[config.mk]
export PLATFORM = ihp-sg13g2
export DESIGN_NAME = gray_counter_receiver
export DESIGN_NICKNAME = d
export VERILOG_FILES = /design/src/rtl/gray_counter_receiver.sv
export SDC_FILE = /design/constraint.sdc
export NUM_CORES = 1
export LEC_CHECK = 0
export ABC_AREA = 1
export BUFFER_PORTS_ARGS = -buffer_cell sg13g2_buf_1
export CORE_ASPECT_RATIO = 1.4
export CORE_UTILIZATION = 60
export DETAILED_ROUTE_END_ITERATION = 12
export PLACE_DENSITY = 0.88
export SYNTH_ARGS = -nofsm -noshare
export SYNTH_HDL_FRONTEND = slang
export SYNTH_SLANG_ARGS = --single-unit
export TNS_END_PERCENT = 50
[constraint.sdc]
create_clock -name clk -period 4.1 [get_ports clk]
set_clock_uncertainty 0.15 [all_clocks]
set_input_delay 0 -clock clk [delete_from_list [all_inputs] [get_ports clk]]
set_output_delay 0 -clock clk [all_outputs]
set_load 0.01 [all_outputs]
[src/rtl/gray_counter_receiver.sv]
// gray_counter_receiver: synchronises a gray-coded counter from another clock domain and validates its forward progress.
// Ports:
//   clk, reset     destination clock, synchronous active-high reset
//   gray_in        gray-coded counter launched from the source domain
//   clear_errors   clears error_count (overrides a simultaneous increment)
//   counter_out    last accepted binary counter value
//   counter_valid  counter_out was freshly accepted this cycle
//   locked, fault  registered decodes of the tracking state
//   step_error     one-cycle pulse when a sample is rejected while locked
//   error_count    saturating count of step_error pulses
module gray_counter_receiver #(
  parameter int COUNTER_LENGTH = 64,
  parameter int MAX_STEP = 4,
  parameter int LOCK_COUNT = 4,
  parameter int ERR_CNT_WIDTH = 16
) (
  input  logic                      clk,
  input  logic                      reset,
  input  logic [COUNTER_LENGTH-1:0] gray_in,
  input  logic                      clear_errors,
  output logic [COUNTER_LENGTH-1:0] counter_out,
  output logic                      counter_valid,
  output logic                      locked,
  output logic                      fault,
  output logic                      step_error,
  output logic [ERR_CNT_WIDTH-1:0]  error_count
);
  typedef enum logic [1:0] {ACQUIRE, LOCKED, FAULT} state_t;
  localparam int RUN_W = $clog2(LOCK_COUNT + 1);
  localparam logic [COUNTER_LENGTH-1:0] STEP_MAX = COUNTER_LENGTH'(MAX_STEP);
  localparam logic [RUN_W-1:0] RUN_LAST = RUN_W'(LOCK_COUNT - 1);
  state_t state, state_nxt;
  logic [COUNTER_LENGTH-1:0] s1, s2, cur, prev, bin, delta, co_nxt;
  logic v1, v2, cur_v, ref_v, good, lock_hit, cv_nxt, se_nxt;
  logic [RUN_W-1:0] run, run_nxt;
  logic [ERR_CNT_WIDTH-1:0] ec_nxt;
  // each binary bit is the xor of all gray bits at and above it
  for (genvar i = 0; i < COUNTER_LENGTH; i++) begin : g_bin
    assign bin[i] = ^s2[COUNTER_LENGTH-1:i];
  end
  // modular distance: a wrap reads as +1, a backward step as a huge value
  assign delta = cur - prev;
  assign good = delta <= STEP_MAX;
  assign lock_hit = good && run == RUN_LAST;
  always_ff @(posedge clk) begin
    if (reset) state <= ACQUIRE;
    else state <= state_nxt;
  end
  always_comb begin
    state_nxt = state;
    if (ref_v)
      state_nxt = state == LOCKED ? (good ? LOCKED : FAULT) :
                  lock_hit ? LOCKED :
                  state == FAULT ? FAULT : ACQUIRE;
  end
  always_comb begin
    run_nxt = run;
    co_nxt = counter_out;
    cv_nxt = 1'b0;
    se_nxt = 1'b0;
    if (ref_v) begin
      run_nxt = state == LOCKED || lock_hit || !good ? '0 : run + 1'b1;
      co_nxt = (state == LOCKED ? good : lock_hit) ? cur : counter_out;
      cv_nxt = state == LOCKED ? good : lock_hit;
      se_nxt = state == LOCKED && !good;
    end
    ec_nxt = clear_errors ? '0 : se_nxt && !(&error_count) ? error_count + 1'b1 : error_count;
  end
  always_ff @(posedge clk) begin
    if (reset) begin
      s1 <= '0;
      s2 <= '0;
      cur <= '0;
      prev <= '0;
      v1 <= 1'b0;
      v2 <= 1'b0;
      cur_v <= 1'b0;
      ref_v <= 1'b0;
      run <= '0;
      counter_out <= '0;
      counter_valid <= 1'b0;
      locked <= 1'b0;
      fault <= 1'b0;
      step_error <= 1'b0;
      error_count <= '0;
    end else begin
      s1 <= gray_in;
      s2 <= s1;
      cur <= bin;
      v1 <= 1'b1;
      v2 <= v1;
      cur_v <= v2;
      // the newest sample always becomes the reference, so a jump re-anchors tracking
      prev <= cur_v ? cur : prev;
      ref_v <= ref_v | cur_v;
      run <= run_nxt;
      counter_out <= co_nxt;
      counter_valid <= cv_nxt;
      locked <= state_nxt == LOCKED;
      fault <= state_nxt == FAULT;
      step_error <= se_nxt;
      error_count <= ec_nxt;
    end
  end
endmodule

* Yosys cells after proc, flatten, opt, wreduce, memory -nomap -nowiden *
Cells that the tools add are included.

storage, ports and cells
  memories = 0
  latch bits = 0
  memory bits (read-only) = 0
  bits in registers = 349
  bits in writable memories = 0
  input port bits = 67

cells by class
  eq/ne operators = 5
  magnitude comparators = 1
  bitwise gates (word level) = 2
  add/subtract/negate cells = 3
  divide/modulo/power cells = 0
  multiplexer cells = 9
  reductions and logical operators = 74
  shifts and indexed selects = 0
  $mul = 0

operators with widths
  cell                                                  count
  <= comparator 64 x 3 -> 1 bit, second input constant  1
  XOR reduction 64 bit                                  1
  subtractor 64 bit                                     1
  XOR reduction 63 bit                                  1
  XOR reduction 62 bit                                  1
  XOR reduction 61 bit                                  1
  XOR reduction 60 bit                                  1
  XOR reduction 59 bit                                  1
  XOR reduction 58 bit                                  1
  XOR reduction 57 bit                                  1
  XOR reduction 56 bit                                  1
  XOR reduction 55 bit                                  1
  XOR reduction 54 bit                                  1
  XOR reduction 53 bit                                  1
  XOR reduction 52 bit                                  1
  XOR reduction 51 bit                                  1
  XOR reduction 50 bit                                  1
  XOR reduction 49 bit                                  1
  XOR reduction 48 bit                                  1
  XOR reduction 47 bit                                  1
  XOR reduction 46 bit                                  1
  XOR reduction 45 bit                                  1
  XOR reduction 44 bit                                  1
  XOR reduction 43 bit                                  1
  other kinds (57)                                      70

* Logic depth before layout (Yosys ltp) *
Gate-level depths: netlist (run 1).

  word-level depth = 7
  depth in mapped cells = 57
  mapped depth without buffers = 54

* Least setup slack after synthesis (run 1) *
OpenSTA, ideal clock, no wires.

  path kind = reg2reg
  from = register s2[63]
  to = register cur[3]
  stages on the path, launching flop included = 26
  setup slack = 0.380 ns
  path buffers = 0
  arrival = 3.445 ns
  cell sequence = dfrbpq_1 -> xnor2_1 -> xor2_1 -> xor2_1 -> xor2_1 -> xor2_1 -> xor2_1 -> xor2_1 -> xor2_1 -> xnor2_1 -> xnor2_1 -> xnor2_1 -> xnor2_1 -> xnor2_1 -> xnor2_1 -> xnor2_1 -> xnor2_1 -> xnor2_1 -> xor2_1 -> xnor2_1 -> xnor2_1 -> xnor2_1 -> xnor2_1 -> xnor2_1 -> nor2b_1 -> nor3_2

RTL lines
  what                      RTL line  source
  start: declaration        33        logic [COUNTER_LENGTH-1:0] s1, s2, cur, prev, bin, delta, co_nxt;
  start signal: assignment  72        s2 <= '0;
  start signal: assignment  88        s2 <= s1;
  end signal: assignment    89        cur <= bin;
  end: declaration          33

==> flow_metrics.env, run 1 <==
export IMPL_hold_class="in -> reg"
export IMPL_cp_num_cells=25
export IMPL_clk_pin_slew_ps=20
export IMPL_cp_slowest_cell="xor2_1"
export IMPL_yosysWarnings=1
export IMPL_coreArea_mm2=0.05457
export IMPL_drv_cap=0
export IMPL_initial_core_util=0.6054
export IMPL_multiInputGateArea_mm2=0.01438
export IMPL_relSlewSlack=0.8936
export IMPL_avgSynthCellArea_um2=15.58
export IMPL_timing_critical_path_buf_inv=0
export IMPL_syn_to_final_growth_pct=29.22
export IMPL_avgRoutedWirePerCell_um=21.16
export IMPL_cts_made_buffers=53
export IMPL_rsz0062_at_grt="true"
export IMPL_regArea_mm2=0.01710
export IMPL_antenna_cells=0
export IMPL_fmax_mhz=232.6
export IMPL_die_w_um=233.3
export IMPL_htree_levels=3
export IMPL_setup_viol=85
export IMPL_grt_use_metal2=0.2749
export IMPL_place_ws_ps=-227.9
export IMPL_yosysSeqAreaShare=0.5175
export IMPL_placementRows=73
export IMPL_p_per_area_mw_per_mm2=259.8
export IMPL_hold_viol=0
export IMPL_r2r_cells=25
export IMPL_grt_pass1_vias=14680
export IMPL_ir_drop_uv=5867
export IMPL_criticalPathCategory="reg -> reg"
export IMPL_grt_pass1_wl_mm=90.70
export IMPL_io_pin_count=151
export IMPL_clockBufferDepth=3
export IMPL_yosys_most_used_dff="dfrbpq_1"
export IMPL_p_leak_nw=1097
export IMPL_vias_per_cell=5.354
export IMPL_max_stage_delay_ps=210
export IMPL_cp_required_ps=4150
export IMPL_gp_congestion=0.5111
export IMPL_dieArea_mm2=0.07294
export IMPL_drtAntennaViolNets=0
export IMPL_final_area_mm2=0.04269
export IMPL_critical_path_top_delay_family="XOR/XNOR gates"
export IMPL_overflow=0
export IMPL_hpwl_mm=42.94
export IMPL_place_area_mm2=0.03716
export IMPL_cts_tree="built"
export IMPL_whs_path_depth=3
export IMPL_drive_gt1_frac=0.1070
export IMPL_busiest_layer="Metal2"
export IMPL_grtUsagemetal3=0.1414
export IMPL_drv_fanout=0
export IMPL_vias=15370
export IMPL_grt_max_degree=9
export IMPL_synth_cell_type_count=31
export IMPL_nFillCells=2064
export IMPL_grtUsagemetal4=0.003325
export IMPL_n_tap_cell=0
export IMPL_fin_ws_ps=-199.7
export IMPL_antenna_found_initial=0
export IMPL_arrival_ps=4350
export IMPL_syn_inst=2121
export IMPL_drt_iter0_drc=972
export IMPL_startpoint_type="flop"
export IMPL_period_share=1.049
export IMPL_worst_pin_slew_ps=266.9
export IMPL_cts_sinks=349
export IMPL_first_pass_iters=5
export IMPL_cpMostUsedCell="xnor2_1"
export IMPL_synth_seq_cells=349
export IMPL_drc=0
export IMPL_port_buffers=150
export IMPL_clock_tree_root_cell="buf_8"
export IMPL_endpoint_kind="flop"
export IMPL_maxSlewViolCount=0
export IMPL_wirelength_mm=60.74
export IMPL_status="finished, violations left"
export IMPL_die_y_um=312.6
export IMPL_cp_max_fo=3
export IMPL_clkLatencyLatePin_ps=330
export IMPL_fin_crit_ps=4300
export IMPL_syn_area_mm2=0.03303
export IMPL_violations="negative setup slack"
export IMPL_nNetsFinal=2934
export IMPL_grt_total_usage=0.1013
[timing repair]
action	CTS	global route
pin swaps	21	162
setup endpoints to repair	85	101
setup buffers	18	55
hold endpoints to repair	89	2
hold buffers	66	2
gates cloned	0	0
gates resized for setup	23	202
[worst min-delay path: cells and delay by family]
| kind | cells | cell delay (ps) |
|---|---|---|
| AND/OR/NAND/NOR | 1 | 60 |
| buffers and inverters | 2 | 410 |
[final timing paths]
path | end | from | slack, ps
setup / recovery | cur[3]$_SDFF_PP0_ | s2[63]$_SDFF_PP0_ | -200
hold / removal | s1[20]$_SDFF_PP0_ | gray_in[20] | 50
setup reg to reg | cur[3]$_SDFF_PP0_ | s2[63]$_SDFF_PP0_ | -200
hold reg to reg | s2[50]$_SDFF_PP0_ | s1[50]$_SDFF_PP0_ | 100
[registers in the layout, indices dropped and copies added, names as in the netlist]
signal	flops
v1	1
state	2
counter_valid	1
locked	1
cur_v	1
s2	64
s1	64
step_error	1
error_count	16
fault	1
cur	64
counter_out	64
prev	64
v2	1
run	3
ref_v	1
[through the flow]
stage               cells    util  total power [W]  TNS (ps)  hold WS (ps)
CTS                  2817  0.7497          0.01073    -272.7         4.516
global route         2870  0.7823          0.01158    -38380        0.6388
finish               2870  0.7823          0.01109     -6932         45.39
detailed placement   2675  0.6809         0.007770     -4630       -0.7500
global placement     2675  0.6809         0.007678    -98.50      -0.05305
floorplan            2469       -         0.007220         0        -59.87
[synthesized netlist by cell type, types with 2 or more instances]
master    number  area, um2
a21o_1         5      63.50
a21oi_1      162       1470
a221oi_1       5      72.58
and2_1        19      172.4
buf_1         49      355.6
buf_2          4      36.29
buf_4          9      130.6
buf_8         20      471.7
dfrbpq_1     349      17100
inv_1        201       1094
inv_2          6      43.55
nand2_1      273       1981
nand2_2       19      206.8
nand2b_1      14      127.0
nand2b_2       5      72.58
nand3_1       97      880.0
nand3b_1       2      25.40
nand4_1        5      54.43
nor2_1       363       2635
nor2b_1      168       1524
nor3_1         9      81.65
nor4_1         3      32.66
o21ai_1       78      707.6
xnor2_1      200       2903
xor2_1        50      725.8
[metal layers]
| layer | part of all wire | wire length, um |
|---|---|---|
| Metal3 | 0.37 | 22730 |
| Metal5 | 0.00013 | 8 |
| Metal4 | 0.061 | 3680 |
| Metal2 | 0.57 | 34320 |
[cell usage in the layout (no fill, tap or decap), drive strengths merged]
| master | n |
|---|---|
| xnor2 | 200 |
| xor2 | 50 |
| nand2b | 19 |
| nor3 | 10 |
| dlygate4sd3 | 68 |
| a22oi | 1 |
| a21oi | 163 |
| tiehi | 349 |
| nand3b | 2 |
| nor2b | 168 |
| nor4 | 3 |
| nand3 | 97 |
| a221oi | 5 |
| nand4 | 5 |
| nand2 | 292 |
| a21o | 5 |
| o21ai | 78 |
| buf | 415 |
| inv | 208 |
| dfrbpq | 349 |
| and2 | 19 |
| nor2 | 364 |
[final cells by class]
cell class                      instances  share of cell area
Clock buffer                           58             0.05653
Inverter                              208             0.02716
Multi-Input combinational cell       1481              0.3368
Sequential cell                       349              0.4006
Tie cell                              349             0.05934
Timing Repair Buffer                  425              0.1195
[power by group]
part	internal (W)	switching, W	total, W
sequential	0.00504	0.0000975	0.00514
clock	0.00187	0.000961	0.00283
combinational	0.00127	0.00185	0.00312
[kinds of logic (layout without fill, tap and decap cells)]
logic type             count (synthesis)  after routing  synth area share
AND/OR/NAND/NOR                      979            979            0.2367
AO/OA/AOI/OAI                        252            252           0.07080
flip-flops                           349            349            0.5175
XOR/XNOR                             250            250            0.1098
other                                  1            349         0.0002197
buffers and inverters                290            691           0.06487
Power figures use the tool's default switching activity.
==> run 2, diff against run 1 <==
--- a/config.mk
+++ b/config.mk
@@ -8,10 +8,9 @@
 export ABC_AREA = 1
 export BUFFER_PORTS_ARGS = -buffer_cell sg13g2_buf_1
 export CORE_ASPECT_RATIO = 1.4
-export CORE_UTILIZATION = 60
+export CORE_UTILIZATION = 54
 export DETAILED_ROUTE_END_ITERATION = 12
-export PLACE_DENSITY = 0.88
+export PLACE_DENSITY = 0.84
 export SYNTH_ARGS = -nofsm -noshare
 export SYNTH_HDL_FRONTEND = slang
 export SYNTH_SLANG_ARGS = --single-unit
-export TNS_END_PERCENT = 50
==> constraint.sdc (replaced) <==
create_clock -name clk -period 3.5 [get_ports clk]
set_clock_uncertainty 0.15 [all_clocks]
set_input_delay 0 -clock clk [delete_from_list [all_inputs] [get_ports clk]]
set_output_delay 0 -clock clk [all_outputs]
set_load 0.01 [all_outputs]
==> flow_metrics.env, run 2 (synthesis gave the netlist of run 1 again) <==
export IMPL_status="finished, violations left"
export IMPL_violations="negative setup slack"
export IMPL_n_tap_cell=0
export IMPL_setup_tns_ps=-67620
export IMPL_drc=0
export IMPL_clkLatencyLatePin_ps=280
export IMPL_cp_max_fo=3
export IMPL_vias_per_cell=5.215
export IMPL_vias=15550
export IMPL_r2r_cells=25
export IMPL_p_leak_nw=1374
export IMPL_grt_pass1_vias=15350
export IMPL_worstReg2RegStart="s2[63]$_SDFF_PP0_"
export IMPL_r2r_slack_ps=-930
export IMPL_rsz0062_at_grt="true"
export IMPL_arrival_ps=4430
export IMPL_io_pin_count=151
export IMPL_routed_top_layer="Metal5"
export IMPL_holdCritStartpoint="gray_in[35]"
export IMPL_critical_path_top_delay_family="XOR/XNOR gates"
export IMPL_max_stage_delay_ps=190
export IMPL_first_pass_iters=5
export IMPL_drv_cap=0
export IMPL_wl_metal3_mm=22.95
export IMPL_timing_critical_path_buf_inv=0
export IMPL_gp_congestion=0.5048
export IMPL_total_power_w=0.01348
export IMPL_antenna_cells=0
export IMPL_maxSlewViolCount=0
export IMPL_antenna_found_initial=1
export IMPL_die_w_um=244.0
export IMPL_cpMostUsedCell="xnor2_1"
export IMPL_setup_viol=110
export IMPL_fin_crit_ps=4428
export IMPL_period_share=1.265
export IMPL_avgRoutedWirePerCell_um=20.65
export IMPL_drt_iter0_drc=901
export IMPL_hpwl_mm=43.77
export IMPL_drtAntennaViolNets=0
export IMPL_port_buffers=150
export IMPL_p_per_area_mw_per_mm2=305.4
export IMPL_worst_pin_slew_ps=287.3
export IMPL_whs_path_depth=3
export IMPL_rr_endpoint="cur[3]$_SDFF_PP0_"
export IMPL_placed_cells=2783
export IMPL_nFillCells=2615
export IMPL_cp_required_ps=3500
export IMPL_wirelength_mm=61.59
export IMPL_crit_path_start="s2[63]$_SDFF_PP0_"
export IMPL_relSlewSlack=0.8854
export IMPL_finalNonFillerCells=2982
export IMPL_coreArea_mm2=0.06063
export IMPL_cts_made_buffers=53
export IMPL_clock_tree_root_cell="buf_16"
export IMPL_placementRows=77
export IMPL_fmax_mhz=225.9
export IMPL_hold_viol=0
export IMPL_cp_slowest_cell="dfrbpq_2"
export IMPL_metal2_length_mm=35.65
export IMPL_drv_fanout=0
export IMPL_hold_path_end="s1[35]$_SDFF_PP0_"
export IMPL_fin_ws_ps=-927.6
export IMPL_clk_pin_slew_ps=20
export IMPL_die_y_um=327.7
export IMPL_mostFrequentLayoutCells="394 x buf_1, 349 x tiehi, 346 x dfrbpq_1"
export IMPL_grt_max_degree=9
export IMPL_cts_sinks=349
export IMPL_nNetsFinal=3046
export IMPL_drive_gt1_frac=0.1278
export IMPL_endpoint_kind="flop"
export IMPL_dieArea_mm2=0.07996
export IMPL_hold_class="in -> reg"
export IMPL_cts_tree="built"
export IMPL_htree_levels=3
export IMPL_overflow=0
export IMPL_syn_to_final_growth_pct=33.62
export IMPL_clockBufferDepth=3
export IMPL_grt_total_usage=0.09786
export IMPL_startpoint_type="flop"
export IMPL_criticalPathCategory="reg -> reg"
export IMPL_grt_pass1_wl_mm=95.75
export IMPL_dr_wl_metal4_mm=2.939
export IMPL_initial_core_util=0.5448
export IMPL_ir_drop_uv=8903
export IMPL_final_common_cell="buf_1"
==> run 2: changes by cell type in the layout (fill, tap and decap cells not counted), sizes merged <==
| cell | previous run | this run |
|---|---|---|
| buf | 415 | 529 |
| dlygate4sd3 | 68 | 66 |
==> run 2: worst max path at each step <==
stage | end | slack, ps | cells after the start
global route | cur[3]$_SDFF_PP0_ | -1260 | 25
floorplan | cur[3]$_SDFF_PP0_ | -220 | 25
finish | cur[3]$_SDFF_PP0_ | -930 | 25
CTS | cur[3]$_SDFF_PP0_ | -860 | 25
detailed placement | cur[3]$_SDFF_PP0_ | -700 | 25
global placement | cur[3]$_SDFF_PP0_ | -630 | 25
==> run 2: cell type report <==
type | count | area, um2 | area share
timing repair buffer | 537 | 6125 | 0.1388
clock buffer | 58 | 2609 | 0.05911
multi-input combinational | 1481 | 14600 | 0.3308
inverter | 208 | 1168 | 0.02647
tie | 349 | 2533 | 0.05738
sequential | 349 | 17100 | 0.3875
==> run 2: metrics by stage <==
stage | util | worst slack (ps) | cell area [um2] | hold WS, ps
finish | 0.7280 | -927.6 | 44140 | 96.92
global route | 0.7280 | -1259 | 44140 | 57.17
CTS | 0.7131 | -864.8 | 43240 | 55.75
detailed placement | 0.6268 | -703.8 | 38010 | -1.577
global placement | 0.6268 | -632.3 | 38010 | -0.3213
floorplan | - | -220.5 | 35650 | -59.87
==> run 2: per-layer routing <==
metal,global-route usage,vias up
Metal4,0.003360,10
Metal2,0.2638,6798
Metal5,0,-
Metal1,-,8259
Metal3,0.1362,484
==> run 2: worst min-delay path, stage by stage <==
cell and delay, ps:
dlygate4sd3_1 350, buf_1 70, nor2b_1 60
==> run 2: where the power goes <==
group | switching, W | internal, W | total (W)
Sequential | 0.000104 | 0.00591 | 0.00601
Clock | 0.00116 | 0.00239 | 0.00354
Combinational | 0.00225 | 0.00167 | 0.00392
==> run 2: what timing repair did <==
item / CTS / global route
setup buffers: 42 / 49
gates resized for setup: 185 / 118
pin swaps: 92 / 94
setup endpoints to repair: 108 / 116
hold buffers: 66 / 0
hold endpoints to repair: 73 / 0
